$ cat config.mk
export PLATFORM = ihp-sg13g2
export DESIGN_NAME = interval_timer_flat
export DESIGN_NICKNAME = d
export VERILOG_FILES = /design/src/rtl/interval_timer_pkg.sv /design/src/rtl/interval_timer_if.sv /design/src/rtl/interval_timer_prescaler.sv /design/src/rtl/interval_timer.sv /design/src/flat_wrapper.sv
export SDC_FILE = /design/constraint.sdc
export NUM_CORES = 1
export LEC_CHECK = 0
export ABC_AREA = 1
export BUFFER_PORTS_ARGS = -buffer_cell sg13g2_buf_2
export CAP_MARGIN = 20
export CORE_MARGIN = 20
export CORE_UTILIZATION = 40
export CTS_BUF_LIST = sg13g2_buf_8
export DETAILED_ROUTE_END_ITERATION = 12
export GPL_TIMING_DRIVEN = 0
export RECOVER_POWER = 50
export SYNTH_ARGS = -nofsm -noshare
export SYNTH_HDL_FRONTEND = slang
export SYNTH_SLANG_ARGS = --single-unit
$ cat constraint.sdc
create_clock -name clk -period 1.8 [get_ports clk]
set_input_delay 0.36 -clock clk [delete_from_list [all_inputs] [get_ports clk]]
set_output_delay 0.36 -clock clk [all_outputs]
set_load 0.01 [all_outputs]
$ cat src/rtl/interval_timer_pkg.sv
// Shared definitions for the interval timer: FSM states and the bit layout
// of the configuration and status bytes.
package interval_timer_pkg;

  typedef enum logic [1:0] {
    ST_IDLE = 2'd0,
    ST_RUN  = 2'd1,
    ST_DONE = 2'd2
  } state_e;

  localparam int CFG_EN_BIT      = 7;
  localparam int CFG_RELOAD_BIT  = 6;
  localparam int CFG_PERIOD_MSB  = 5;
  localparam int CFG_PERIOD_LSB  = 0;
  localparam int PERIOD_FIELD_W  = CFG_PERIOD_MSB - CFG_PERIOD_LSB + 1;

  localparam int STAT_BUSY_BIT   = 7;
  localparam int STAT_DONE_BIT   = 6;

endpackage

$ cat src/rtl/interval_timer_if.sv
// CPU-facing port group of the interval timer: config byte, interrupt
// acknowledge, interrupt request and status byte.
interface interval_timer_if;
  logic [7:0] cfg;
  logic       ack;
  logic       irq;
  logic [7:0] status;

  modport master (output cfg, output ack, input irq, input status);
  modport slave  (input cfg, input ack, output irq, output status);
endinterface

$ cat src/rtl/interval_timer_prescaler.sv
// Tick prescaler: counts clk cycles while run=1 and pulses tick on the
// cycle the count wraps; held at zero whenever run=0.
module tick_prescaler #(
  parameter int PRESCALE = 10
) (
  input  logic clk,
  input  logic reset,
  input  logic run,
  output logic tick
);

  localparam int CNT_W = $clog2(PRESCALE);

  logic [CNT_W-1:0] r_cnt;

  assign tick = run && (r_cnt == CNT_W'(PRESCALE - 1));

  always_ff @(posedge clk or negedge reset) begin
    if (!reset) begin
      r_cnt <= '0;
    end else if (!run || tick) begin
      r_cnt <= '0;
    end else begin
      r_cnt <= r_cnt + CNT_W'(1);
    end
  end

endmodule

$ cat src/rtl/interval_timer.sv
// Interval timer with one-shot / auto-reload modes and an interrupt output.
// Define INTERVAL_TIMER_IRQ_LATCH_EN for a sticky irq cleared by ack.
module interval_timer
  import interval_timer_pkg::*;
#(
  parameter int PRESCALE = 10,
  parameter int PERIOD_W = 6
) (
  input logic             clk,
  input logic             reset,
  interval_timer_if.slave bus
);

  state_e              r_state, w_state_nxt;
  logic [7:0]          r_cfg_q;
  logic [PERIOD_W-1:0] r_count, w_count_nxt;
  logic                r_irq, w_irq_nxt;
  logic [7:0]          r_status, w_status_nxt;

  logic                w_en, w_reload, w_change, w_run, w_tick, w_expire;
  logic [PERIOD_W-1:0] w_period;

  assign w_en     = bus.cfg[CFG_EN_BIT];
  assign w_reload = bus.cfg[CFG_RELOAD_BIT];
  assign w_period = PERIOD_W'(bus.cfg[CFG_PERIOD_MSB:CFG_PERIOD_LSB]);
  assign w_change = (bus.cfg != r_cfg_q);

  // Prescaler restarts from zero on any restart or abort, not only on leaving RUN
  assign w_run = (r_state == ST_RUN) && w_en && !w_change;

  tick_prescaler #(.PRESCALE(PRESCALE)) u_prescaler (
    .clk   (clk),
    .reset (reset),
    .run   (w_run),
    .tick  (w_tick)
  );

  always_comb begin
    w_state_nxt = r_state;
    w_count_nxt = r_count;
    w_expire    = 1'b0;
    if (!w_en) begin
      w_state_nxt = ST_IDLE;
      w_count_nxt = '0;
    end else if ((r_state == ST_IDLE) || w_change) begin
      if (w_period != '0) begin
        w_state_nxt = ST_RUN;
        w_count_nxt = w_period;
      end else begin
        w_state_nxt = ST_IDLE;
        w_count_nxt = '0;
      end
    end else if ((r_state == ST_RUN) && w_tick) begin
      if (r_count == PERIOD_W'(1)) begin
        w_expire = 1'b1;
        if (w_reload) begin
          w_count_nxt = w_period;
        end else begin
          w_count_nxt = '0;
          w_state_nxt = ST_DONE;
        end
      end else begin
        w_count_nxt = r_count - PERIOD_W'(1);
      end
    end

`ifdef INTERVAL_TIMER_IRQ_LATCH_EN
    w_irq_nxt = w_en && (w_expire || (r_irq && !bus.ack));
`else
    w_irq_nxt = w_expire;
`endif

    w_status_nxt                = '0;
    w_status_nxt[STAT_BUSY_BIT] = (w_state_nxt == ST_RUN);
    w_status_nxt[STAT_DONE_BIT] = (w_state_nxt == ST_DONE);
    w_status_nxt[PERIOD_FIELD_W-1:0] = PERIOD_FIELD_W'(w_count_nxt);
  end

`ifndef INTERVAL_TIMER_IRQ_LATCH_EN
  logic w_unused_ack;
  assign w_unused_ack = bus.ack;
`endif

  always_ff @(posedge clk or negedge reset) begin
    if (!reset) begin
      r_state  <= ST_IDLE;
      r_cfg_q  <= '0;
      r_count  <= '0;
      r_irq    <= 1'b0;
      r_status <= '0;
    end else begin
      r_state  <= w_state_nxt;
      r_cfg_q  <= bus.cfg;
      r_count  <= w_count_nxt;
      r_irq    <= w_irq_nxt;
      r_status <= w_status_nxt;
    end
  end

  assign bus.irq    = r_irq;
  assign bus.status = r_status;

endmodule

$ cat src/flat_wrapper.sv
// flat-port wrapper written by rule: the top's interface ports become plain ports
module interval_timer_flat import interval_timer_pkg::*;
#(
  parameter int PRESCALE = 10,
  parameter int PERIOD_W = 6
)
  (clk, reset, bus_cfg, bus_ack, bus_irq, bus_status);
  interval_timer_if bus_i ();
  input logic clk;
  input logic reset;
  input wire logic [$bits(bus_i.cfg)-1:0] bus_cfg;
  input wire logic [$bits(bus_i.ack)-1:0] bus_ack;
  output wire logic [$bits(bus_i.irq)-1:0] bus_irq;
  output wire logic [$bits(bus_i.status)-1:0] bus_status;
  assign bus_i.cfg = bus_cfg;
  assign bus_i.ack = bus_ack;
  assign bus_irq = bus_i.irq;
  assign bus_status = bus_i.status;
  interval_timer #(.PRESCALE(PRESCALE), .PERIOD_W(PERIOD_W)) u_core (.clk(clk), .reset(reset), .bus(bus_i));
endmodule
==> flow_summary.ini, run 1 <==
[sta]
fin_skew_ps = 2.53
max_slew.worst_pin.slew_ps = 251
tns_ps = 0
period_needed_ps = 1590
finalSetupViolCount = 0
rsz0062_at_grt = false
drv_fanout = 0
fmax_mhz = 630
maxSlewHeadroom = 0.900
finalMaxSlewViolations = 0
hold-worst-slack_ps = 290
timing.final.crit_share = 0.882
hold_violations = 0

[worst_setup_path]
critical_path_required_ps = 1820
crit_fanout = 8
crit_chain = buf_2, buf_16, buf_2, xnor2_1, nand2_1, nor2_2, nand3_1, nor2b_1, nand3_1, nand2_1, nand2_1, nand2_1, nand2_1, nand2_1
endpoint_kind = flip-flop
rrSetupSlack_ps = 530
crit_arrival_ps = 1610
cp_slowest_cell = nand3_1
max_stage_delay_ps = 150
worstSetupPathType = in -> reg
crit_path_frequent_cell = nand2_1
cp-start-kind = primary input

[clocking]
cts_tree = done
ctsHtreeMaxLevel = 2
clkTransAtPathRegs_ps = 30
clock_sinks = 23
clk_latency_ps = 140
cts_buffers = 5
clockBufferDepth = 2
root_buffer = buf_8

[grt]
antenna_found_initial = 0
grt_pass1_vias = 990
grtUsageTotal = 0.0429
grt_max_degree = 9
grt_pass1_wl_um = 5950
globalRouteOverflowTotal = 0

[drt]
drt-total-wl_um = 3540
num_vias = 950
wl_metal2_um = 1970
wl_metal3_um = 1550
dr_wl_metal4_um = 21
viasPerCell = 5.52
firstDrtPassIters = 4
drtIter0Drc = 48
ant_nets = 0
drc = 0
routedWlPerCell_um = 20.6

[floorplanning]
initial_core_util = 0.433
die-area_um2 = 12800
die_w_um = 113
num_rows = 18
die_h_um = 113
nWellTaps = 0
core_um2 = 4930
ios = 20

[cells_and_area]
diodes = 0
layout_common_cells = nand2_1, dfrbpq_1, inv_1, nor2_1, buf_1
nFillCells = 312
utilization = 0.501
drive_above_1_share = 0.128
areaGrowthSynthToFinish_pct = 15.7
mostFrequentLayoutCell = nand2_1
fin_nets = 184

[synth]
syn-num-nets = 153
synth_cell_types = 20
ys_ff_latch = 23
synth_area_um2 = 2140
synth-seq-area-share = 0.527
ys.warnings.count = 1
synth_area_per_cell_um2 = 15.1
synthCells = 142

[worst_hold_path]
hold_path.class = reg -> reg

[power_and_ir_drop]
p_leak_uw = 0.162
ir_drop_mv = 6.44
total_power_uw = 1110
powerDensity_nw_per_um2 = 449

[place]
dp_hpwl_um = 2880
gp_congestion = 0.474
io_buffers = 18

[flow_run]
maxCapViolCount = 0

[run_status]
status = completed
## Yosys cell counts, drive strengths merged
cell type,number,area [um2]
inv,21,116
dfrbpq,23,1130
nor2,16,120
nand3b,1,12.7
nand3,6,54.4
nand2b,3,27.2
xnor2,9,131
nor2b,2,18.1
a21oi,1,9.07
nand2,47,352
and3,1,12.7
nor3,4,43.5
nor4,2,21.8
buf,1,45.4
nand4,1,10.9
o21ai,4,36.3
## timing repair
action	in CTS	in global routing
hold buffers	0	0
gates resized for setup	0	2
endpoints found under the setup margin	0	10
setup buffers	0	1
## cell type report
class,count,area (um2),area share
timing repair buffer,24,205,0.0829
clock inverter,1,5.44,0.00220
buffer,1,45.4,0.0183
inverter,21,116,0.0470
multi-input combinational,97,856,0.346
sequential,23,1130,0.456
clock buffer,5,118,0.0477
## logic make-up after synthesis
| logic type | share of synthesized area |
|---|---|
| XOR/XNOR | 0.0611 |
| AO/OA/AOI/OAI | 0.0212 |
| flip-flops | 0.527 |
| AND/OR/NAND/NOR | 0.315 |
| buffers and inverters | 0.0756 |
## sequential cells by signal, summed over array words and instances, names as in the netlist
register                  cells
u_core.r_cfg_q                8
u_core.r_count                5
u_core.u_prescaler.r_cnt      4
u_core.bus.status             3
u_core.r_state                2
u_core.bus.irq                1
## layer usage
metal / vias to the layer above / part of all wire / track usage
Metal3: 6 / 0.44 / 0.0653
Metal5: - / 0 / 0
Metal1: 519 / - / -
Metal4: 0 / 0.0059 / 0
Metal2: 425 / 0.56 / 0.113
## worst paths after layout
check | end | cells past startpoint | start
max | u_core.r_count[1]$_DFFE_PN0P_ | 14 | bus_cfg[7]
min | u_core.u_prescaler.r_cnt[0]$_DFF_PN0_ | 1 | u_core.u_prescaler.r_cnt[0]$_DFF_PN0_
max reg2reg | u_core.r_count[1]$_DFFE_PN0P_ | 11 | u_core.r_cfg_q[2]$_DFF_PN0_
min reg2reg | u_core.u_prescaler.r_cnt[0]$_DFF_PN0_ | 1 | u_core.u_prescaler.r_cnt[0]$_DFF_PN0_
max in group asynchronous | u_core.r_count[1]$_DFFE_PN0P_ | 3 | reset
min in group asynchronous | u_core.r_state[1]$_DFF_PN0_ | 2 | reset
## report_power, final
part / switching, uW / total (uW) / internal [uW]
Clock: 126 / 333 / 206
Sequential: 7.01 / 709 / 702
Combinational: 38.5 / 67.9 / 29.3
## through the flow
step	setup slack (ps)	std cells	instance area (um2)
after floorplan	445	142	2140
after global placement	181	160	2300
after detailed placement	-103	165	2340
after CTS	45.5	171	2460
after global routing	30.7	172	2470
final	212	172	2470
## worst max-delay path, delay by kind of cell
family        cells  cell delay (ps)
simple gates     10              860
xor+xnor          1              110
buf+inv           3              270
Power figures use the tool's default switching activity.
==> run 2: changes to the inputs <==
- ABC_AREA: 1 -> not set
==> run 2 against run 1 <==
- routed wire length fell by 0.51%
- die area fell by 2.4%
- register-to-register slack got worse by 130 ps
- clock-buffer cell count did not move
- sequential share of layout area rose by 2.2 points
- first-iteration DRC count rose by 13%
- flip-flop and latch count did not move
- cell area fell by 4.5%
- clock skew fell by 1.6 ps
- area after synthesis fell by 3.7%
- clock power barely moved
- synthesized cell count fell by 17%
==> flow_summary.ini, run 2 <==
[run_status]
status = completed

[sta]
hold_violations = 0
timing.final.crit_share = 0.815
tns_ps = 0
fin_skew_ps = 0.923
drv_fanout = 0
finalMaxSlewViolations = 0
fmax_mhz = 682
rsz0062_at_grt = false
maxSlewHeadroom = 0.908
finalSetupViolCount = 0
hold-worst-slack_ps = 316
max_slew.worst_pin.slew_ps = 231
period_needed_ps = 1470

[place]
gp_congestion = 0.488
io_buffers = 18
dpl_cell_area_um2 = 2260
dp_hpwl_um = 2820

[worst_setup_path]
crit_chain = buf_1, inv_1, nor3_1, nand4_1, buf_4, buf_1, nor3_2, a21oi_1, nor4_2
crit_buf_inv = 4
worstSetupPathType = in -> reg
crit_fanout = 8
cp-start-kind = primary input
crit_path_frequent_cell = buf_1
critical_path_required_ps = 1810
crit_arrival_ps = 1480
endpoint_kind = flip-flop
crit_family = buffers and inverters
cp_slowest_cell = buf_1
max_stage_delay_ps = 150

[grt]
antenna_found_initial = 0
grt_max_degree = 9
globalRouteOverflowTotal = 0
grtUsageTotal = 0.0429
grt_pass1_vias = 964
grt_pass1_wl_um = 5650

[synth]
ys.warnings.count = 1
synth_top_area_frac = 0.548
synth_top_area_cell = dfrbpq_1
syn-num-nets = 129
yosys-top-cells-count = dfrbpq_1, nor2_1, o21ai_1
synth.most_common_cell = dfrbpq_1
ys_ff_latch = 23
synth_top_flop_cell = dfrbpq_1
synth_area_per_cell_um2 = 17.4
synthCells = 118
synth_cell_types = 23
synth_area_um2 = 2060
synth-seq-area-share = 0.548
synth_area_leaders = dfrbpq_1, xor2_1, nor2_1

[cells_and_area]
areaGrowthSynthToFinish_pct = 14.7
post-route-cell-area_um2 = 2360
mostFrequentLayoutCell = dfrbpq_1
largest_reg_flops = 8
drive_above_1_share = 0.136
top_regs = u_core.r_cfg_q: 8 flops, u_core.r_count: 5 flops, u_core.u_prescaler.r_cnt: 4 flops
largest-register = u_core.r_cfg_q
layout_common_cells = dfrbpq_1, nor2_1, buf_1, o21ai_1
fin_nets = 159
diodes = 0

[drt]
drtIter0Drc = 54
drt-total-wl_um = 3530
num_vias = 903
routedWlPerCell_um = 24.0
viasPerCell = 6.14
drc = 0
ant_nets = 0
firstDrtPassIters = 4

[power_and_ir_drop]
ir_drop_mv = 4.51
p_leak_uw = 0.164
powerDensity_nw_per_um2 = 472
total_power_uw = 1110

[floorplanning]
initial_core_util = 0.423
die_h_um = 112
num_rows = 18
nWellTaps = 0
die-area_um2 = 12500
ios = 20
core_um2 = 4870
die_w_um = 112

[clocking]
cts-resized-gates = 0
cts_tree = done
clock_sinks = 23
ctsHtreeMaxLevel = 2
clockBufferDepth = 2
clk_latency_ps = 140
cts_setup_buffers = 0
clkTransAtPathRegs_ps = 30
cts_hold_repair.buffers = 0
cts_buffers = 5
root_buffer = buf_8

[worst_hold_path]
hold_path.class = reg -> reg

[flow_run]
maxCapViolCount = 0
run 2: cell types whose count changed after synthesis, moves of 4 or more:
cell,change
nand2_1,-35
nand3_1,-4
xnor2_1,-9
a21oi_1,+9
o21ai_1,+7
inv_1,-16
xor2_1,+10
run 2: metrics by stage:
stage / std cells / worst slack, ps / util
2_1_floorplan: 118 / 516 / -
3_3_place_gp: 136 / 314 / 0.456
3_5_place_dp: 141 / 247 / 0.464
4_1_cts: 147 / 394 / 0.489
5_1_grt: 147 / 178 / 0.485
6_report: 147 / 333 / 0.485
run 2: where the power goes:
part | total [uW] | internal, uW | switching (uW)
logic | 67.1 | 28.2 | 38.9
clock network | 332 | 206 | 126
registers | 714 | 705 | 9.33
run 2: per-layer routing:
layer / global-route usage / up-vias / wire [um]
Metal4: 0 / 0 / 57
Metal1: - / 485 / -
Metal5: 0 / - / 0
Metal2: 0.108 / 411 / 1880
Metal3: 0.0686 / 7 / 1590
run 2: final timing paths:
kind / startpoint / endpoint / slack [ps] / cells past startpoint
hold / removal: u_core.u_prescaler.r_cnt[0]$_DFF_PN0_ / u_core.u_prescaler.r_cnt[0]$_DFF_PN0_ / 320 / 1
setup / recovery: bus_cfg[7] / u_core.bus.status[6]$_DFF_PN0_ / 330 / 9
hold reg to reg: u_core.u_prescaler.r_cnt[0]$_DFF_PN0_ / u_core.u_prescaler.r_cnt[0]$_DFF_PN0_ / 320 / 1
min in group asynchronous: reset / u_core.r_count[4]$_DFFE_PN0P_ / 480 / 2
setup reg to reg: u_core.u_prescaler.r_cnt[2]$_DFF_PN0_ / u_core.bus.status[6]$_DFF_PN0_ / 400 / 8
max in group asynchronous: reset / u_core.u_prescaler.r_cnt[2]$_DFF_PN0_ / 1020 / 3
run 2: layout make-up:
cell class / count / area (um2)
multi-input combinational: 90 / 894
timing repair buffer: 23 / 180
inverter: 4 / 21.8
clock inverter: 1 / 5.44
buffer: 1 / 14.5
fill: 300 / 2510
clock buffer: 5 / 118
sequential: 23 / 1130
run 2: cells by family after synthesis:
family / count (synthesis) / share of synthesized area
AOI/OAI and AO/OA: 22 / 0.0979
xor gates and xnor gates: 10 / 0.0705
buffers and inverters: 5 / 0.0176
DFF: 23 / 0.548
and+or+nand+nor: 58 / 0.266
run 2: worst reg2reg max path: stages (launching register included):
cell	delay, ps
dfrbpq_1	210
nand2b_1	160
nor4_2	180
nand4_1	150
buf_4	110
buf_1	150
nor3_2	150
a21oi_1	80
nor4_2	90
==> run 3: changes to the inputs <==
- ABC_AREA: not set -> 1
- clock period: 1.8 -> 1.2 ns (I/O delays scaled with it)
==> run 3 against run 2 <==
- the run now ends with negative setup slack unresolved
- combinational power up 77%
- non-clock buffer count up 9
- cell area up 12%
- worst hold slack worse by 130 ps
- flip-flop and latch count unchanged
- first-iteration DRC count up 19%
- critical endpoint is now u_core.bus.status[7]$_DFF_PN0_
- highest routed layer unchanged
==> flow_summary.ini, run 3 (synthesis gave the netlist of run 1 again) <==
[floorplanning]
nWellTaps = 0
core_um2 = 4930
die-area_um2 = 12800
initial_core_util = 0.433
ios = 20
num_rows = 18
die_h_um = 113
die_w_um = 113

[worst_setup_path]
cp-start-kind = primary input
max_stage_delay_ps = 160
crit_fanout = 4
crit_arrival_ps = 1300
endpoint_kind = flip-flop
worstSetupPathType = in -> reg
crit_chain = buf_16, buf_16, xnor2_1, nand2_1, nor2_2, nand3_1, nor3_2, nand3_1, nand2_1, nand2_2, nand2_2, nor2_2
critical_path_required_ps = 1230
cp_slowest_cell = nor3_2

[sta]
hold_violations = 0
fin_skew_ps = 2.98
tns_ps = -507
timing.final.crit_share = 1.06
worst_slack_ps = -69.7
drv_fanout = 0
finalSetupViolCount = 10
finalMaxSlewViolations = 0
max_slew.worst_pin.slew_ps = 246
maxSlewHeadroom = 0.902
rsz0062_at_grt = true
fmax_mhz = 788
period_needed_ps = 1270

[cells_and_area]
drive_above_1_share = 0.289
post-route-cell-area_um2 = 2650
areaGrowthSynthToFinish_pct = 24.2
top_regs = u_core.r_cfg_q: 8 flops, u_core.r_count: 5 flops, u_core.u_prescaler.r_cnt: 4 flops
largest_reg_flops = 8
largest-register = u_core.r_cfg_q
fin_nets = 192
mostFrequentLayoutCell = nand2_1
post_layout_nonfiller_instances = 180
layout_common_cells = nand2_1, dfrbpq_1, inv_1, nand2_2, buf_1
diodes = 0

[place]
dp_worst_setup_slack_ps = -590
dpl_cell_area_um2 = 2340
place_inst = 165
gp_congestion = 0.474
dp_hpwl_um = 2880
io_buffers = 18

[drt]
num_vias = 1000
drtIter0Drc = 64
drc = 0
drt-total-wl_um = 3950
wl_metal2_um = 2270
ant_nets = 0
firstDrtPassIters = 4
routedWlPerCell_um = 21.9
viasPerCell = 5.56
dr_wl_metal4_um = 67
wl_metal3_um = 1620

[clocking]
cts_tree = done
cts_hold_repair.buffers = 0
clock_sinks = 23
ctsHtreeMaxLevel = 2
clkTransAtPathRegs_ps = 30
root_buffer = buf_8
clk_latency_ps = 140
clockBufferDepth = 2
cts_buffers = 5

[power_and_ir_drop]
total_power_uw = 1670
ir_drop_mv = 4.08
seqPwrFrac = 0.635
powerDensity_nw_per_um2 = 631
p_sw_uw = 257
clockPowerShare = 0.294
pwr-share-comb = 0.071
p_leak_uw = 0.155
p_sw_frac = 0.154
p_int_uw = 1420

[grt]
grt_pass1_wl_um = 6360
antenna_found_initial = 0
grt_pass1_vias = 1050
grt_max_degree = 9
grtUsageTotal = 0.0456
globalRouteOverflowTotal = 0

[flow_run]
maxCapViolCount = 0

[worst_hold_path]
hold_path.class = in -> reg

[run_status]
violations = negative setup slack
status = finished, violations left
## run 3: changes by cell type in the layout (fill, tap and decap cells not counted), sizes merged, moves of 4 or more
cell   before  now
xnor2       0    9
a21oi      10    1
nand2       9   47
o21ai      11    4
xor2       10    0
nand3       2    6
buf        29   38
inv         5   22
## run 3: path summary, 6_finish.rpt
kind,startpoint,to,slack (ps),depth (start not counted)
max,bus_cfg[7],u_core.bus.status[7]$_DFF_PN0_,-70,12
min,bus_cfg[7],u_core.r_cfg_q[7]$_DFF_PN0_,190,1
max reg2reg,u_core.r_cfg_q[5]$_DFF_PN0_,u_core.bus.status[7]$_DFF_PN0_,-50,10
min reg2reg,u_core.u_prescaler.r_cnt[0]$_DFF_PN0_,u_core.u_prescaler.r_cnt[0]$_DFF_PN0_,300,1
max in group asynchronous,reset,u_core.r_cfg_q[6]$_DFF_PN0_,520,3
min in group asynchronous,reset,u_core.r_state[1]$_DFF_PN0_,360,2
## run 3: cell type report
cell class / instances / area [um2]
Fill cell: 293 / 2280
Sequential cell: 23 / 1130
Multi-Input combinational cell: 97 / 940
Timing Repair Buffer: 32 / 298
Inverter: 21 / 122
Clock buffer: 5 / 118
Buffer: 1 / 45.4
Clock inverter: 1 / 5.44
## run 3: power groups by stage
stage               combinational [uW]  clock [uW]  sequential (uW)
global route                       132         528             1060
finish                             119         492             1060
global placement                  99.2           0             1070
detailed placement                 106           0             1070
CTS                                125         503             1060
floorplan                         54.0           0             1070
## run 3: through the flow
step	hold slack [ps]	util
detailed placement	282	0.474
finish	190	0.538
CTS	187	0.539
floorplan	257	-
global route	180	0.538
global placement	276	0.467
## run 3: what timing repair did
action / in CTS / in global routing
resized for setup: 19 / 11
pin swaps: 7 / 12
setup endpoints to repair: 15 / 13
hold endpoints to repair: 0 / 0
setup buffers: 9 / 1
## run 3: per-layer routing
layer   vias up  share of wire  global-route usage
Metal4        0          0.017                   0
Metal3       17           0.41              0.0681
Metal5        -              0                   0
Metal1      529              -                   -
Metal2      454           0.57               0.121
## run 3: critical path: cells and delay by family
| kind | cells | cell delay [ps] |
|---|---|---|
| XOR/XNOR | 1 | 60 |
| buffers and inverters | 2 | 130 |
| AND/OR/NAND/NOR | 9 | 860 |
